--- src/rtl/param_seq_gen.sv ---
// Parametrised stepped sequence generator: even/odd/all modes, up/down, inclusive limit with wrap.
// Optional macro SEQ_GEN_GRAY_EN adds a Gray-coded copy of q on port q_gray.
module param_seq_gen #(
    parameter int WIDTH = 4
) (
    input  logic             clk,
    input  logic             rst,
    input  logic             start,
    input  logic             stop,
    input  logic [1:0]       mode,
    input  logic             dir,
    input  logic             load,
    input  logic [WIDTH-1:0] load_val,
    input  logic [WIDTH-1:0] limit,
    output logic [WIDTH-1:0] q,
    output logic [WIDTH-1:0] qbar,
    output logic             running,
    output logic             wrap
`ifdef SEQ_GEN_GRAY_EN
    ,
    output logic [WIDTH-1:0] q_gray
`endif
);

    typedef enum logic {S_IDLE = 1'b0, S_RUN = 1'b1} state_t;

    state_t           state_q, state_d;
    logic [WIDTH-1:0] seq_q, seq_d;
    logic [1:0]       mode_q, mode_d;
    logic             wrap_q, wrap_d;

    logic             is_odd, is_all, realign, advance;
    logic [WIDTH:0]   step_w, base_w, limit_w, seq_w, sum_w, floor_w;
    logic [WIDTH-1:0] top_v;

    function automatic logic [WIDTH-1:0] align(input logic [WIDTH-1:0] v,
                                               input logic odd, input logic all);
        logic [WIDTH-1:0] r;
        r = v;
        if (odd)       r[0] = 1'b1;
        else if (!all) r[0] = 1'b0;
        return r;
    endfunction

    // State register
    always_ff @(posedge clk or posedge rst) begin
        if (rst) begin
            state_q <= S_IDLE;
            seq_q   <= '0;
            mode_q  <= 2'b00;
            wrap_q  <= 1'b0;
        end else begin
            state_q <= state_d;
            seq_q   <= seq_d;
            mode_q  <= mode_d;
            wrap_q  <= wrap_d;
        end
    end

    // Next-state logic: stop dominates start
    always_comb begin
        state_d = state_q;
        if (stop)       state_d = S_IDLE;
        else if (start) state_d = S_RUN;
    end

    // Output logic
    always_comb begin
        running = (state_q == S_RUN);
    end

    always_comb begin
        is_odd  = (mode == 2'b01);
        is_all  = (mode == 2'b10);
        step_w  = is_all ? (WIDTH+1)'(1) : (WIDTH+1)'(2);
        base_w  = is_odd ? (WIDTH+1)'(1) : '0;
        limit_w = {1'b0, limit};
        seq_w   = {1'b0, seq_q};
        sum_w   = seq_w + step_w;
        floor_w = base_w + step_w;
        if (is_all)        top_v = limit;
        else if (is_odd)   top_v = limit[0] ? limit : (limit - WIDTH'(1));
        else               top_v = {limit[WIDTH-1:1], 1'b0};
        realign = (mode != mode_q);
        advance = (state_q == S_RUN) && !stop && !load && !realign;
    end

    // Datapath: load > realign > advance; the sum is one bit wider so a full-scale limit still wraps
    always_comb begin
        seq_d  = seq_q;
        mode_d = mode_q;
        wrap_d = 1'b0;
        if (load) begin
            seq_d  = align(load_val, is_odd, is_all);
            mode_d = mode;
        end else if (realign) begin
            seq_d  = align(seq_q, is_odd, is_all);
            mode_d = mode;
        end else if (advance) begin
            if (limit_w < base_w) begin
                seq_d = base_w[WIDTH-1:0];
            end else if (!dir) begin
                if (sum_w > limit_w) begin
                    seq_d  = base_w[WIDTH-1:0];
                    wrap_d = 1'b1;
                end else begin
                    seq_d = sum_w[WIDTH-1:0];
                end
            end else begin
                if (seq_w < floor_w) begin
                    seq_d  = top_v;
                    wrap_d = 1'b1;
                end else begin
                    seq_d = seq_q - step_w[WIDTH-1:0];
                end
            end
        end
    end

    assign q    = seq_q;
    assign qbar = ~seq_q;
    assign wrap = wrap_q;

`ifdef SEQ_GEN_GRAY_EN
    assign q_gray = seq_q ^ (seq_q >> 1);
`endif

endmodule

--- config.mk ---
export PLATFORM = asap7
export DESIGN_NAME = param_seq_gen
export DESIGN_NICKNAME = d
export VERILOG_FILES = /design/src/rtl/param_seq_gen.sv
export SDC_FILE = /design/constraint.sdc
export NUM_CORES = 1
export LEC_CHECK = 0
export ABC_AREA = 1
export BUFFER_PORTS_ARGS = -buffer_cell BUFx4_ASAP7_75t_R
export CAP_MARGIN = 20
export CORE_MARGIN = 3
export CORE_UTILIZATION = 50
export CORNER = BC
export DETAILED_ROUTE_END_ITERATION = 10
export GPL_TIMING_DRIVEN = 0
export PLACE_DENSITY = 0.86
export SETUP_SLACK_MARGIN = 40.0
export SYNTH_ARGS = -nofsm -noshare
export SYNTH_HDL_FRONTEND = slang
export SYNTH_SLANG_ARGS = --single-unit
export TNS_END_PERCENT = 20
--- constraint.sdc ---
# times in ps, capacitances in fF
create_clock -name clk -period 233 [get_ports clk]
set_clock_uncertainty 15 [all_clocks]
set_input_delay 46.6 -clock clk [delete_from_list [all_inputs] [get_ports clk]]
set_output_delay 46.6 -clock clk [all_outputs]
set_load 1 [all_outputs]
--- asap7_excerpts/config.mk ---
# Some lines of asap7/config.mk
# A value set with ?= is a default, which the design's own settings replace.
export DONT_USE_CELLS          = *x1p*_ASAP7* *xp*_ASAP7*
export DONT_USE_CELLS          += SDF* ICG*
export PLACE_DENSITY ?= 0.60
export MIN_ROUTING_LAYER       ?= M2
export MIN_CLK_ROUTING_LAYER   ?= M4
export MAX_ROUTING_LAYER       ?= M7
--- asap7_excerpts/tech.lef ---
# Some lines of asap7/lef/asap7_tech_1x_201209.lef
LAYER M2
  TYPE ROUTING ;
  DIRECTION HORIZONTAL ;
  WIDTH 0.018 ;
  PITCH 0.045 0.036 ;
END M2
LAYER M3
  TYPE ROUTING ;
  DIRECTION VERTICAL ;
  PITCH 0.036 ;
  WIDTH 0.018 ;
END M3
LAYER M4
  TYPE ROUTING ;
  DIRECTION HORIZONTAL ;
  PITCH 0.048 ;
  WIDTH 0.024 ;
END M4
LAYER M5
  TYPE ROUTING ;
  DIRECTION VERTICAL ;
  PITCH 0.048 ;
  WIDTH 0.024 ;
END M5
LAYER M6
  TYPE ROUTING ;
  DIRECTION HORIZONTAL ;
  PITCH 0.064 ;
  WIDTH 0.032 ;
END M6
LAYER M7
  TYPE ROUTING ;
  DIRECTION VERTICAL ;
  PITCH 0.064 ;
  WIDTH 0.032 ;
  TYPE ROUTING ;
  DIRECTION VERTICAL ;
END M7
# Some lines of asap7/lef/asap7sc7p5t_28_R_1x_220121a.lef
SITE asap7sc7p5t
  CLASS CORE ;
  SIZE 0.054 BY 0.270 ;
END asap7sc7p5t
--- asap7_excerpts/setRC.tcl ---
# Some lines of asap7/setRC.tcl
# kohm/um and fF/um, for estimates until the routed wires are extracted.
set_layer_rc -layer M2 -resistance 4.62311E-02 -capacitance 1.84542E-01
set_layer_rc -layer M3 -resistance 3.63251E-02 -capacitance 1.53955E-01
set_layer_rc -layer M4 -resistance 2.03083E-02 -capacitance 1.89434E-01
set_layer_rc -layer M5 -resistance 1.93005E-02 -capacitance 1.71593E-01
set_layer_rc -layer M6 -resistance 1.18619E-02 -capacitance 1.76146E-01
set_layer_rc -layer M7 -resistance 1.25311E-02 -capacitance 1.47030E-01
set_wire_rc -signal -resistance 3.23151E-02 -capacitance 1.73323E-01
set_wire_rc -clock -resistance 5.13971E-02 -capacitance 1.44549E-01
--- asap7_excerpts/cells.lib ---
/* An excerpt, not the whole library; the values are those that the flow read. Cells: for some kinds
   of gate, the type with the most total area after synthesis (run 1). Some cells of the worst setup
   path after layout (run 1) are included. Some of that path's arcs have their delay table, with
   only the index points near the path's slews and loads. Of an arc's conditions, only those that
   set its delay on the path are kept. Units and nominal conditions, the same in each file, are
   given once. Everything else is left out. */
/* asap7/lib/NLDM/asap7sc7p5t_AO_RVT_FF_nldm_211120.lib.gz */
library (asap7sc7p5t_AO_RVT_FF_nldm_211120) {
  delay_model : table_lookup;
  capacitive_load_unit (1,ff);
  leakage_power_unit : "1pW";
  time_unit : "1ps";
  voltage_unit : "1V";
  nom_temperature : 0;
  nom_voltage : 0.77;
  operating_conditions (PVT_0P77V_0C) {
    process : 1;
    temperature : 0;
    voltage : 0.77;
  }
  lu_table_template (delay_template_7x7_x1) {
    variable_1 : input_net_transition;
    variable_2 : total_output_net_capacitance;
  }
  cell (AOI21x1_ASAP7_75t_R) {
    area : 0.11664;
    leakage_power () {
      value : 80.7926;
    }
    pin (Y) {
      direction : output;
      function : "(!A1 * !B) + (!A2 * !B)";
      timing () {
        related_pin : "A1";
        timing_sense : negative_unate;
        timing_type : combinational;
        cell_rise (delay_template_7x7_x1) {
          index_1 ("20, 40");
          index_2 ("0.36, 0.72, 1.44");
          values ( \
            "8.19471, 9.52115, 11.8893", \
            "10.0914, 11.7436, 14.5985" \
          );
        }
      }
    }
    pin (A1) {
      direction : input;
      capacitance : 1.23979;
    }
    pin (A2) {
      direction : input;
      capacitance : 1.08977;
    }
    pin (B) {
      direction : input;
      capacitance : 1.24162;
    }
  }
}
/* asap7/lib/NLDM/asap7sc7p5t_INVBUF_RVT_FF_nldm_220122.lib.gz */
library (asap7sc7p5t_INVBUF_RVT_FF_nldm_211120) {
  lu_table_template (delay_template_7x7_x1) {
    variable_1 : input_net_transition;
    variable_2 : total_output_net_capacitance;
  }
  cell (BUFx6f_ASAP7_75t_R) {
    area : 0.1458;
    pin (Y) {
      direction : output;
      function : "A";
      timing () {
        related_pin : "A";
        timing_sense : positive_unate;
        timing_type : combinational;
        cell_fall (delay_template_7x7_x1) {
          index_1 ("20, 40");
          index_2 ("5.76, 11.52");
          values ( \
            "18.0847, 20.795", \
            "22.59, 25.426" \
          );
        }
      }
    }
    pin (A) {
      direction : input;
      capacitance : 1.33316;
    }
  }
}
/* asap7/lib/NLDM/asap7sc7p5t_SIMPLE_RVT_FF_nldm_211120.lib.gz */
library (asap7sc7p5t_SIMPLE_RVT_FF_nldm_250407) {
  lu_table_template (delay_template_7x7) {
    variable_1 : input_net_transition;
    variable_2 : total_output_net_capacitance;
  }
  cell (NAND2x1_ASAP7_75t_R) {
    area : 0.08748;
    cell_leakage_power : 73.0228;
    leakage_power () {
      value : 73.0228;
    }
    pin (Y) {
      direction : output;
      function : "(!A) + (!B)";
    }
    pin (A) {
      direction : input;
      capacitance : 1.07898;
    }
    pin (B) {
      direction : input;
      capacitance : 1.08055;
    }
  }
  cell (NAND3x2_ASAP7_75t_R) {
    area : 0.2916;
    pin (Y) {
      direction : output;
      function : "(!A) + (!B) + (!C)";
      timing () {
        related_pin : "A";
        timing_sense : negative_unate;
        timing_type : combinational;
        cell_fall (delay_template_7x7) {
          index_1 ("20, 40");
          index_2 ("1.44, 2.88, 5.76, 11.52");
          values ( \
            "8.09697, 10.3867, 14.1111, 20.2056", \
            "9.5162, 12.5646, 17.4799, 25.2417" \
          );
        }
      }
    }
    pin (A) {
      direction : input;
      capacitance : 2.8911;
    }
    pin (B) {
      direction : input;
      capacitance : 2.82094;
    }
    pin (C) {
      direction : input;
      capacitance : 2.6173;
    }
  }
  cell (XOR2x1_ASAP7_75t_R) {
    area : 0.17496;
    pin (Y) {
      direction : output;
      function : "(A * !B) + (!A * B)";
      timing () {
        related_pin : "A";
        timing_sense : positive_unate;
        timing_type : combinational;
        when : "!B";
        cell_fall (delay_template_7x7) {
          index_1 ("10, 20");
          index_2 ("1.44, 2.88, 5.76");
          values ( \
            "18.6806, 21.0694, 25.1057", \
            "20.9008, 23.2876, 27.3363" \
          );
        }
      }
    }
    pin (A) {
      direction : input;
      capacitance : 1.70045;
    }
    pin (B) {
      direction : input;
      capacitance : 1.69692;
    }
  }
}
/* asap7/lib/NLDM/asap7sc7p5t_SEQ_RVT_FF_nldm_220123.lib */
library (asap7sc7p5t_SEQ_RVT_FF_nldm_220123) {
  lu_table_template (delay_template_7x7) {
    variable_1 : input_net_transition;
    variable_2 : total_output_net_capacitance;
  }
  cell (DFFASRHQNx1_ASAP7_75t_R) {
    area : 0.37908;
    leakage_power () {
      value : 190.671;
    }
    pin (QN) {
      direction : output;
      function : "IQN";
      timing () {
        related_pin : "CLK";
        timing_sense : non_unate;
        timing_type : rising_edge;
        cell_fall (delay_template_7x7) {
          index_1 ("10, 20");
          index_2 ("1.44, 2.88, 5.76");
          values ( \
            "41.9779, 48.2945, 57.9249", \
            "44.7739, 51.0991, 60.73" \
          );
        }
      }
    }
    pin (CLK) {
      direction : input;
      capacitance : 0.503152;
    }
    pin (D) {
      direction : input;
      capacitance : 0.623429;
    }
    pin (RESETN) {
      direction : input;
      capacitance : 0.802909;
    }
    pin (SETN) {
      direction : input;
      capacitance : 1.16446;
    }
    ff (IQN,IQNN) {
      clear : "!SETN";
      clocked_on : "CLK";
      next_state : "!D";
      preset : "!RESETN";
    }
  }
}
Word level (Yosys, flattened, before mapping)

Cells that the tools add are included.

Register bits after elaboration: 8
Input port bits: 16
Output and inout bits: 10
Word-level logic and storage cells: 57

Add/subtract/negate cells: 4
$lt $le $gt $ge: 3
Equal/unequal tests: 5
Muxes and demuxes: 27
Bitwise logic cells: 1
Reductions and logical operators: 12

Operators with widths:

| operator                                                              | number |
|---|---|
| 4-bit 2-to-1 mux                                                      | 10 |
| 1-bit 2-to-1 mux                                                      | 14 |
| 2-bit 2-to-1 mux                                                      | 3 |
| 2-bit nonzero test                                                    | 3 |
| 4-bit by 2-bit adder with 5-bit output                                | 1 |
| 5-bit by 4-bit > comparator with 1-bit output                         | 1 |
| 4-bit by 1-bit < comparator with 1-bit output                         | 1 |
| 4-bit by 3-bit < comparator with 1-bit output                         | 1 |
| 4-bit != test, second input constant                                  | 1 |
| 4-bit NOT                                                             | 1 |
| 2-bit AND reduction                                                   | 2 |
| 4-bit by 1-bit subtractor with 4-bit output, second input constant    | 1 |
| 4-bit by 2-bit subtractor with 4-bit output                           | 1 |
| 1-bit by 2-bit adder with 3-bit output                                | 1 |
| 1-bit logical AND                                                     | 3 |
| 1-bit logical NOT                                                     | 3 |
| 3-bit nonzero test                                                    | 1 |
| 2-bit by 1-bit equality test with 1-bit output, second input constant | 1 |
| 2-bit equality test, second input constant                            | 1 |
| 2-bit != test                                                         | 1 |
| 2-bit != test, second input constant                                  | 1 |

Depth between registers and ports, before layout

Gate-level depths: netlist (run 1).

Depth after elaboration: 10
Gate-level depth with buffers: 11
Mapped depth without buffers: 11

Worst setup path before layout (run 1)

Ideal clock, no wire load.

Path kind: reg2reg
Start: register seq_q[0], in the netlist q[0]
End: register seq_q[0], in the netlist q[0]
Library setup time: 15.0 ps
Arrival time: 176.1 ps
Path slack: 26.9 ps
Cell stages (with the launch flop): 10
Buffers on the path: 1
Cell sequence: DFFASRHQNx1 -> BUFx6f -> NAND3x2 -> NAND3x2 -> XOR2x1 -> NAND2x1 -> AOI21x1 -> AOI21x1 -> AOI21x1 -> OAI21x1

Longest elaborated chain between the ends: 8

RTL lines:

| what                                          | line | RTL |
|---|---|---|
| start, declared                               | 28   | `logic [WIDTH-1:0] seq_q, seq_d;` |
| start signal, assigned                        | 54   | `seq_q <= seq_d;` |
| 4-bit by 2-bit adder with 5-bit output        | 79   | `sum_w = seq_w + step_w;` |
| 5-bit by 4-bit > comparator with 1-bit output | 103  | `if (sum_w > limit_w) begin` |
| 4-bit 2-to-1 mux                              | 103  |  |
| 4-bit 2-to-1 mux (*)                          | 102  | `end else if (!dir) begin` |
| 4-bit 2-to-1 mux (*)                          | 100  | `if (limit_w < base_w) begin` |
| 4-bit 2-to-1 mux (*)                          | 99   | `end else if (advance) begin` |
| 4-bit 2-to-1 mux (*)                          | 96   | `end else if (realign) begin` |
| 4-bit 2-to-1 mux (*)                          | 93   | `if (load) begin` |

Every way passes the cells marked *; elsewhere a longest branch is shown, timed or not. The select of a mux whose other input is x is not followed.
A chain may end at the register's enable or synchronous reset.

Final worst setup path (run 1)

Same ends and word-level chain as after synthesis.

The excerpt's cells in the synthesized netlist (run 1)

Cells by type:

| library cell     | number | area (µm²) |
|---|---|---|
| DFFASRHQNx1      | 8      | 3.033 |
| NAND2x1          | 15     | 1.312 |
| AOI21x1          | 9      | 1.050 |
| NAND3x2          | 2      | 0.583 |
| XOR2x1           | 3      | 0.525 |
| BUFx6f           | 2      | 0.292 |
| other types (22) | 85     | 7.961 |
| all cells        | 124    | 14.755 |

Worst setup path after layout (run 1), arc by arc

Loads are pin plus wire capacitance. Wire resistance can move a delay away from a plain table lookup.

Path kind: reg2reg
Clock arrival at the launching flip-flop: 27.3 ps

Arcs:

| library cell | timing arc | edges        | wire delay to the input (ps) | slew at the input (ps) | load (fF) | cell delay (ps) |
|---|---|---|---|---|---|---|
| DFFASRHQNx1  | CLK to QN  | rise to fall | 0.0                          | 11.2                   | 2.13      | 45.2 |
| BUFx6f       | A to Y     | fall to fall | 0.3                          | 23.4                   | 8.93      | 19.9 |
| NAND3x2      | A to Y     | fall to rise | 0.9                          | 12.5                   | 5.05      | 14.8 |
| NAND3x2      | A to Y     | rise to fall | 0.5                          | 25.5                   | 3.96      | 12.4 |
| XOR2x1       | A to Y     | fall to fall | 0.3                          | 17.9                   | 2.37      | 21.9 |
| NAND2x1      | B to Y     | fall to rise | 0.2                          | 18.9                   | 2.07      | 14.4 |
| AOI21x1      | A1 to Y    | rise to fall | 0.1                          | 17.7                   | 6.09      | 20.7 |
| AOI21x1      | A1 to Y    | fall to rise | 0.4                          | 33.3                   | 1.21      | 12.8 |
| AOI21x1      | A2 to Y    | rise to fall | 0.1                          | 16.3                   | 1.19      | 8.9 |
| OAI21x1      | A2 to Y    | fall to rise | 0.1                          | 12.1                   | 1.05      | 10.1 |

Arrival time: 211.3 ps
Data required time: 232.6 ps
Path slack: 21.3 ps

==> metrics, run 1 <==
crit end category=register; Buf/Inv on CP=1; largest net degree at the start of global routing=11; most frequent cells in the layout=BUFx4, INVx1, NAND2x1; critical path launch point type=register; Chip Width=11.4 um; Worst Max-Slew Pin Slew=47.8 ps; critical-path cell list=BUFx6f, NAND3x2, NAND3x2, XOR2x1, NAND2x1, AOI21x1, AOI21x1, AOI21x1, OAI21x1; H-tree levels=1; Final Max Slew Viols=0; initial core utilization=0.533; vias=1,098; cts repair resizes=0; wire per inst=1.61 um; DRC viols=0; critical path's top delay family=compound AO/OA/AOI/OAI gates; Post-DP HPWL=289 um; worst setup path class=reg -> reg; WP data arrival=211 ps; Req. time, crit path=233 ps; fraction of layout cells with a size suffix above 1=0.401; Rows=19; Slew headroom=0.851; Worst-path clk slew=11 ps; CORE AREA=27.7 um^2; DIE AREA=131 um^2; Post-Route Setup TNS=0 ps; final hold vios=0; gr ovfl total=0; Final min period=212 ps; post-synthesis cell type count=28; First DRT Iteration DRCs=21; final period utilization=0.909; count of input and output buffers=22; clock latency at the later pin of the worst-skew pair=27 ps; worst vdd ir=0.00489 V; fillers=156; slowest library cell on the worst path=DFFASRHQNx1; Synth area leader=DFFASRHQNx1; commonest non-fill, non-tap cell in the layout=BUFx4; static leakage=10.5 nW; synth top area cells=DFFASRHQNx1, NAND2x1, AOI21x1; Yosys top cell area share=0.206; Max Fclk=4720 MHz; Syn Inst Count=124; area of the mapped netlist=14.8 um^2; #FFs+latches synth=8; global placer's final weighted congestion=0.474; Crit path largest cell delay=45 ps; final WL=314 um; DRT Pass-1 Iters=2; I/O Pins=26; multi-input logic area=9.75 um^2; Inserted Diodes=0; Global Route Usage Sum=0.0295; Nets=175; root buffer cell=BUFx2; FF+latch area=3.03 um^2; clk buf depth=2; Vias/cell=5.63; Mean Syn Cell Area=0.119 um^2; die height=11.4 um; Final ANT Viol Nets=0; unrepaired setup endpoints after global routing=yes; Seq/Total Area, Yosys=0.206; worst hold path class=in -> async; Fin Hold WS=19.1 ps; Layout area overhead=26.9%; max_cap viols=0; final setup fails=0; clock sink count=8; first-pass GRT wire length=510 um; TritonCTS Buffers=3; status=finished clean; vias in the first global route=1,106; Pwr Density=11,600 nW/um^2; Top cell by count, worst path=AOI21x1; TritonCTS clock tree=built; Yosys warnings=1; Max FO, Critical Path=5
per-layer routing:
metal	vias to the layer above	track usage	wire length [um]
M1	449	-	-
M2	588	0.0551	110
M3	50	0.0556	141
M4	11	0.0214	38
M5	0	0.0129	25
M6	0	0	0
M7	-	0	0
worst reg2reg max path, stage delays in order, from the launching register on:
cell and delay (ps):
DFFASRHQNx1 45, BUFx6f 20, NAND3x2 16, NAND3x2 13, XOR2x1 22, NAND2x1 15
AOI21x1 21, AOI21x1 13, AOI21x1 9, OAI21x1 10
layout make-up:
cell class              instances  area share
well taps                      38      0.0592
multi-input cells              84       0.521
clock buffers                   3      0.0117
plain buffers                   7      0.0366
tie cells                       8      0.0187
flip-flops and latches          8       0.162
repair buffers                 23       0.125
inverters                      24      0.0662
cells in the mapped netlist:
cell and n:
NAND3x2 2, INVx2 3, AO21x1 3, XOR2x1 3
BUFx3 2, AO22x1 1, AOI21x1 9, INVx3 1
OA21x2 10, BUFx2 3, INVx4 1, INVx6 1
NOR3x1 1, OAI21x1 9, OR2x2 1, XOR2x2 5
DFFASRHQNx1 8, NAND2x1 15, AND2x2 4, NOR2x1 9
OR4x1 3, MAJx2 1, TIEHIx1 1, AND3x1 2
INVx1 18, AOI22x1 5, NOR3x2 1, BUFx6f 2
final timing paths:
kind,from,endpoint,slack [ps],depth (start not counted)
setup / recovery,q[0]$_DFFE_PP0P_,q[0]$_DFFE_PP0P_,21,9
hold / removal,rst,running$_DFFE_PP0P_,19,2
setup reg to reg,q[0]$_DFFE_PP0P_,q[0]$_DFFE_PP0P_,21,9
hold reg to reg,running$_DFFE_PP0P_,running$_DFFE_PP0P_,39,2
max in group asynchronous,rst,wrap$_DFF_PP0_,175,2
min in group clk,mode[1],mode_q[1]$_DFFE_PP0P_,20,2
where the power goes:
| group | switching, W | internal [W] |
|---|---|---|
| logic | 0.0000711 | 0.0000640 |
| registers | 0.00000379 | 0.0000440 |
| clock network | 0.0000165 | 0.0000172 |
| total | 0.0000913 | 0.000125 |
repair_timing:
action / CTS / global route
setup buffers: 1 / 0
cloned: 0 / 0
pin swaps: 2 / 0
setup endpoints to repair: 6 / 5
hold buffers: 0 / 0
state kept, by name, indices dropped and copies added, names as in the netlist:
| name | flops |
|---|---|
| wrap | 1 |
| mode_q | 2 |
| q | 4 |
| running | 1 |
cell families (layout without fill, tap and decap cells):
| kind of cell | count (synthesis) | count (layout) | share of synthesized area |
|---|---|---|---|
| flip-flops | 8 | 8 | 0.206 |
| adder cells (fa/ha/maj) | 1 | 1 | 0.00889 |
| AND/OR/NAND/NOR | 38 | 38 | 0.275 |
| XOR/XNOR | 8 | 8 | 0.0899 |
| buffers and inverters | 31 | 57 | 0.130 |
| other | 1 | 8 | 0.00296 |
| AO/OA/AOI/OAI | 37 | 37 | 0.288 |
per-stage QoR:
stage | util | worst slack (ps) | area, um^2 | power (W) | std cells
final | 0.676 | 21.3 | 18.7 | 0.000217 | 195
after global routing | 0.676 | 12.6 | 18.7 | 0.000225 | 195
after floorplan | - | 27.8 | 15.1 | 0.000153 | 131
after CTS | 0.676 | 21.5 | 18.7 | 0.000218 | 195
after detailed placement | 0.665 | 1.25 | 18.4 | 0.000184 | 191
after global placement | 0.665 | 3.21 | 18.4 | 0.000182 | 191
No activity file was read; power rests on OpenSTA's default activity.
==> run 2: changes to the inputs <==
- CORE_MARGIN: 3 -> unset
- MAX_ROUTING_LAYER: unset -> M5
==> run 2 against run 1 <==
Against the previous run:
- via count fell by 0.18%
- first-iteration DRC count fell by 57%
- design area barely moved
==> metrics, run 2 (same netlist as run 1, synthesis figures left out) <==
Inserted Diodes=0; TritonCTS clock tree=built; First DRT Iteration DRCs=9; number of flip-flops in the largest register=4; Rows=19; combinational power share=0.624; wire per inst=1.49 um; first-pass GRT wire length=495 um; Nets=175; static leakage=10.5 nW; unrepaired setup endpoints after global routing=yes; clock latency at the later pin of the worst-skew pair=28 ps; CORE AREA=27.7 um^2; final setup fails=0; H-tree levels=1; Post-DP HPWL=260 um; Top cell by count, worst path=AOI21x1; critical path launch point type=register; DRT Pass-1 Iters=2; Final Max Slew Viols=0; Pwr Total=0.000218 W; DRC viols=0; die height=7.43 um; clock sink count=8; worst hold path class=in -> async; fraction of layout cells with a size suffix above 1=0.401; Slew headroom=0.846; pre-CTS setup slack=1.92 ps; Crit path largest cell delay=45 ps; largest net degree at the start of global routing=11; Final ANT Viol Nets=0; final worst slack=20.2 ps; Clk pwr share=0.156; count of input and output buffers=22; global placer's final weighted congestion=0.516; Chip Width=7.43 um; Global Route Usage Sum=0.0891; WP data arrival=212 ps; clk buf depth=2; worst setup path class=reg -> reg; DIE AREA=55.2 um^2; vias=1,096; Vias/cell=5.62; Req. time, crit path=232 ps; Layout area overhead=27.0%; crit end category=register; Worst Max-Slew Pin Slew=49.3 ps; critical-path cell list=BUFx6f, NAND3x2, NAND3x2, XOR2x1, NAND2x1, AOI21x1, AOI21x1, AOI21x1, OAI21x1; final WL=290 um; vias in the first global route=1,188; Worst-path clk slew=11 ps; TritonCTS Buffers=3; Max FO, Critical Path=5; I/O Pins=26; gr ovfl total=0; slowest library cell on the worst path=DFFASRHQNx1; root buffer cell=BUFx2; max_cap viols=0; Post-Route Setup TNS=0 ps; Max Fclk=4700 MHz; commonest non-fill, non-tap cell in the layout=BUFx4; status=finished clean; Psw=0.0000926 W; R2R cell count=9; Int Power=0.000125 W; most frequent cells in the layout=BUFx4, INVx1, NAND2x1; Flop pwr share=0.220; final hold vios=0; final period utilization=0.913; Pwr Density=11,600 nW/um^2; switching share of power=0.425; Final min period=213 ps; worst vdd ir=0.00457 V; initial core utilization=0.533
-- run 2: cell types whose count changed in the layout (fill, tap and decap cells not counted) --
cell,delta
INVx2,-1
INVx3,+1
-- run 2: power by group through the flow --
stage / sequential (W) / clock, W / combinational [W]
after global placement: 0.0000490 / 0 / 0.000132
after CTS: 0.0000480 / 0.0000342 / 0.000137
after detailed placement: 0.0000493 / 0 / 0.000135
after floorplan: 0.0000490 / 0 / 0.000104
final: 0.0000479 / 0.0000340 / 0.000136
after global routing: 0.0000482 / 0.0000366 / 0.000142
-- run 2: worst paths after layout --
path | from | endpoint | slack (ps)
max in group asynchronous | rst | mode_q[1]$_DFFE_PP0P_ | 174
min in group clk | mode[1] | mode_q[1]$_DFFE_PP0P_ | 20
worst max-delay path | q[0]$_DFFE_PP0P_ | q[0]$_DFFE_PP0P_ | 20
worst min register to register | running$_DFFE_PP0P_ | running$_DFFE_PP0P_ | 39
worst max register to register | q[0]$_DFFE_PP0P_ | q[0]$_DFFE_PP0P_ | 20
worst min-delay path | rst | wrap$_DFF_PP0_ | 18
-- run 2: timing repair --
item,in CTS,in global routing
hold buffers,0,0
pin swaps,1,0
gates resized for setup,1,0
endpoints found under the setup margin,6,5
gates cloned,0,0
setup buffers,1,0
-- run 2: layout make-up --
class / instances / area [um^2]
tie cells: 8 / 0.350
fillers: 171 / 8.97
repair buffers: 23 / 2.33
multi-input cells: 84 / 9.75
plain buffers: 7 / 0.685
clock buffers: 3 / 0.219
flip-flops and latches: 8 / 3.03
well taps: 38 / 1.11
inverters: 24 / 1.25
-- run 2: through the flow --
| stage | cells | util | hold slack, ps | cell area (um^2) |
|---|---|---|---|---|
| floorplan | 131 | - | 28.9 | 15.1 |
| global placement | 191 | 0.665 | 36.8 | 18.4 |
| detailed placement | 191 | 0.665 | 38.4 | 18.4 |
| CTS | 195 | 0.676 | 18.7 | 18.7 |
| global route | 195 | 0.676 | 18.3 | 18.7 |
| finish | 195 | 0.676 | 18.4 | 18.7 |
-- run 2: critical path, delay by kind of cell (launching register included) --
kind	cells	cell delay, ps
xor+xnor	1	22
buf+inv	1	20
compound gates	4	52
flops	1	45
simple gates	3	43
-- run 2: per-layer routing --
layer	wire length (um)	vias up	GRT usage
M3	162	50	0.158
M6	0	0	-
M5	13	0	0.0259
M2	96	583	0.124
M1	-	447	-
M4	17	16	0.0217
M7	0	-	-
==> run 3: changes to the inputs <==
- CELL_PAD_IN_SITES_DETAIL_PLACEMENT: unset -> 1
- CELL_PAD_IN_SITES_GLOBAL_PLACEMENT: unset -> 1
- CORE_UTILIZATION: 50 -> 42
- PLACE_DENSITY: 0.86 -> 0.77
==> run 3 against run 2 <==
Against the previous run:
- combinational power is essentially flat
- design area grew 0.54%
- clock power grew 6%
- via count is 2.6% lower
- register-to-register slack is essentially flat
- fmax fell by 0.45%
- critical path depth unchanged
- global-route usage decreased by 0.056 points
- routed wire length increased by 3.8%
- worst hold slack gained 0.21 ps
- sequential share of layout area shrank 0.088 points
- critical endpoint unchanged
==> metrics, run 3 (same netlist as run 1, synthesis figures left out) <==
die height=7.93 um; max_cap viols=0; count of input and output buffers=22; Slew headroom=0.835; fin cells=199; Max Fclk=4680 MHz; worst hold path class=in -> async; first-pass GRT wire length=513 um; slowest library cell on the worst path=DFFASRHQNx1; Req. time, crit path=233 ps; Pwr Total=0.000219 W; final instance area=18.8 um^2; I/O Pins=26; cts repair resizes=0; WP data arrival=214 ps; vias=1,067; unrepaired setup endpoints after global routing=yes; final hold vios=0; Chip Width=7.93 um; Final Max Slew Viols=0; status=finished clean; TritonCTS Buffers=3; Reg2Reg Capture Point=q[0]$_DFFE_PP0P_; crit end category=register; critical-path cell list=BUFx6f, NAND3x2, NAND3x2, XOR2x1, NAND2x1, AOI21x1, AOI21x1, AOI21x1, OAI21x1; clk buf depth=2; Fin Hold WS=18.7 ps; clock sink count=8; Crit path largest cell delay=46 ps; critical path launch point type=register; Worst-path clk slew=12 ps; root buffer cell=BUFx2; static leakage=10.5 nW; Hold Buf Count CTS=0; Pwr Density=11,600 nW/um^2; global placer's final weighted congestion=0.521; final period utilization=0.918; worst vdd ir=0.00374 V; Placed Area=18.5 um^2; r2r startpoint=q[0]$_DFFE_PP0P_; final WL=301 um; final setup fails=0; Global Route Usage Sum=0.0885; gr ovfl total=0; initial core utilization=0.442; Inserted Diodes=0; Post-DP HPWL=269 um; fin util=0.564; most frequent cells in the layout=BUFx4, INVx1, NAND2x1; DIE AREA=62.8 um^2; R2R cell count=9; Final ANT Viol Nets=0; commonest non-fill, non-tap cell in the layout=BUFx4; DRC viols=0; Layout area overhead=27.7%; wire per inst=1.51 um; post-placement cell count=195; DRT Pass-1 Iters=2; Worst Max-Slew Pin Slew=52.7 ps; clock latency at the later pin of the worst-skew pair=28 ps; Max FO, Critical Path=5; Nets=175; largest net degree at the start of global routing=11; TritonCTS clock tree=built; H-tree levels=1; number of flip-flops in the largest register=4; Vias/cell=5.36; fraction of layout cells with a size suffix above 1=0.401; Top cell by count, worst path=AOI21x1; First DRT Iteration DRCs=36; CORE AREA=33.4 um^2; vias in the first global route=1,182; worst setup path class=reg -> reg; worst reg-to-reg setup slack=19 ps; Final min period=214 ps; Rows=21
run 3: worst max-delay path by stage:
| stage | slack, ps | start | to |
|---|---|---|---|
| 5_1_grt | 10 | q[0]$_DFFE_PP0P_ | q[0]$_DFFE_PP0P_ |
| 3_3_place_gp | 2 | mode[0] | q[0]$_DFFE_PP0P_ |
| 6_report | 19 | q[0]$_DFFE_PP0P_ | q[0]$_DFFE_PP0P_ |
| 4_1_cts | 18 | q[0]$_DFFE_PP0P_ | q[0]$_DFFE_PP0P_ |
| 2_1_floorplan | 28 | mode[1] | q[0]$_DFFE_PP0P_ |
| 3_5_place_dp | -0.9 | mode[0] | q[0]$_DFFE_PP0P_ |
run 3: layout make-up:
class                   count  area (um^2)
plain buffers               7        0.685
clock buffers               3        0.219
fillers                   287         14.5
inverters                  24         1.24
multi-input cells          84         9.75
flip-flops and latches      8         3.03
well taps                  42         1.22
tie cells                   8        0.350
repair buffers             23         2.33
run 3: worst max-delay path: cells and delay by family (launching register included):
family	cells	cell delay [ps]
buf+inv	1	20
flops	1	46
simple gates	3	42
compound gates	4	52
xor+xnor	1	22
run 3: what timing repair did:
action | in CTS | in global routing
setup endpoints to repair | 6 | 5
pin swaps | 1 | 0
setup buffers | 1 | 0
run 3: per-stage QoR:
step / setup WS (ps) / TNS (ps)
floorplan: 27.8 / 0
global placement: 2.48 / 0
detailed placement: -0.933 / -0.933
CTS: 17.5 / 0
global route: 9.91 / 0
finish: 19.2 / 0
run 3: where the power goes:
group	internal, W	leakage (nW)	switching, W
clock network	0.0000173	0.130	0.0000186
registers	0.0000439	0.912	0.00000381
logic	0.0000640	9.49	0.0000711
run 3: routing by layer:
layer  up-vias  wire (um)  GRT usage
M1         448          -          -
M2         569        111      0.129
M3          33        158      0.151
M4          17         17     0.0220
M5           0         14     0.0264
M6           0          0          -
M7           -          0          -
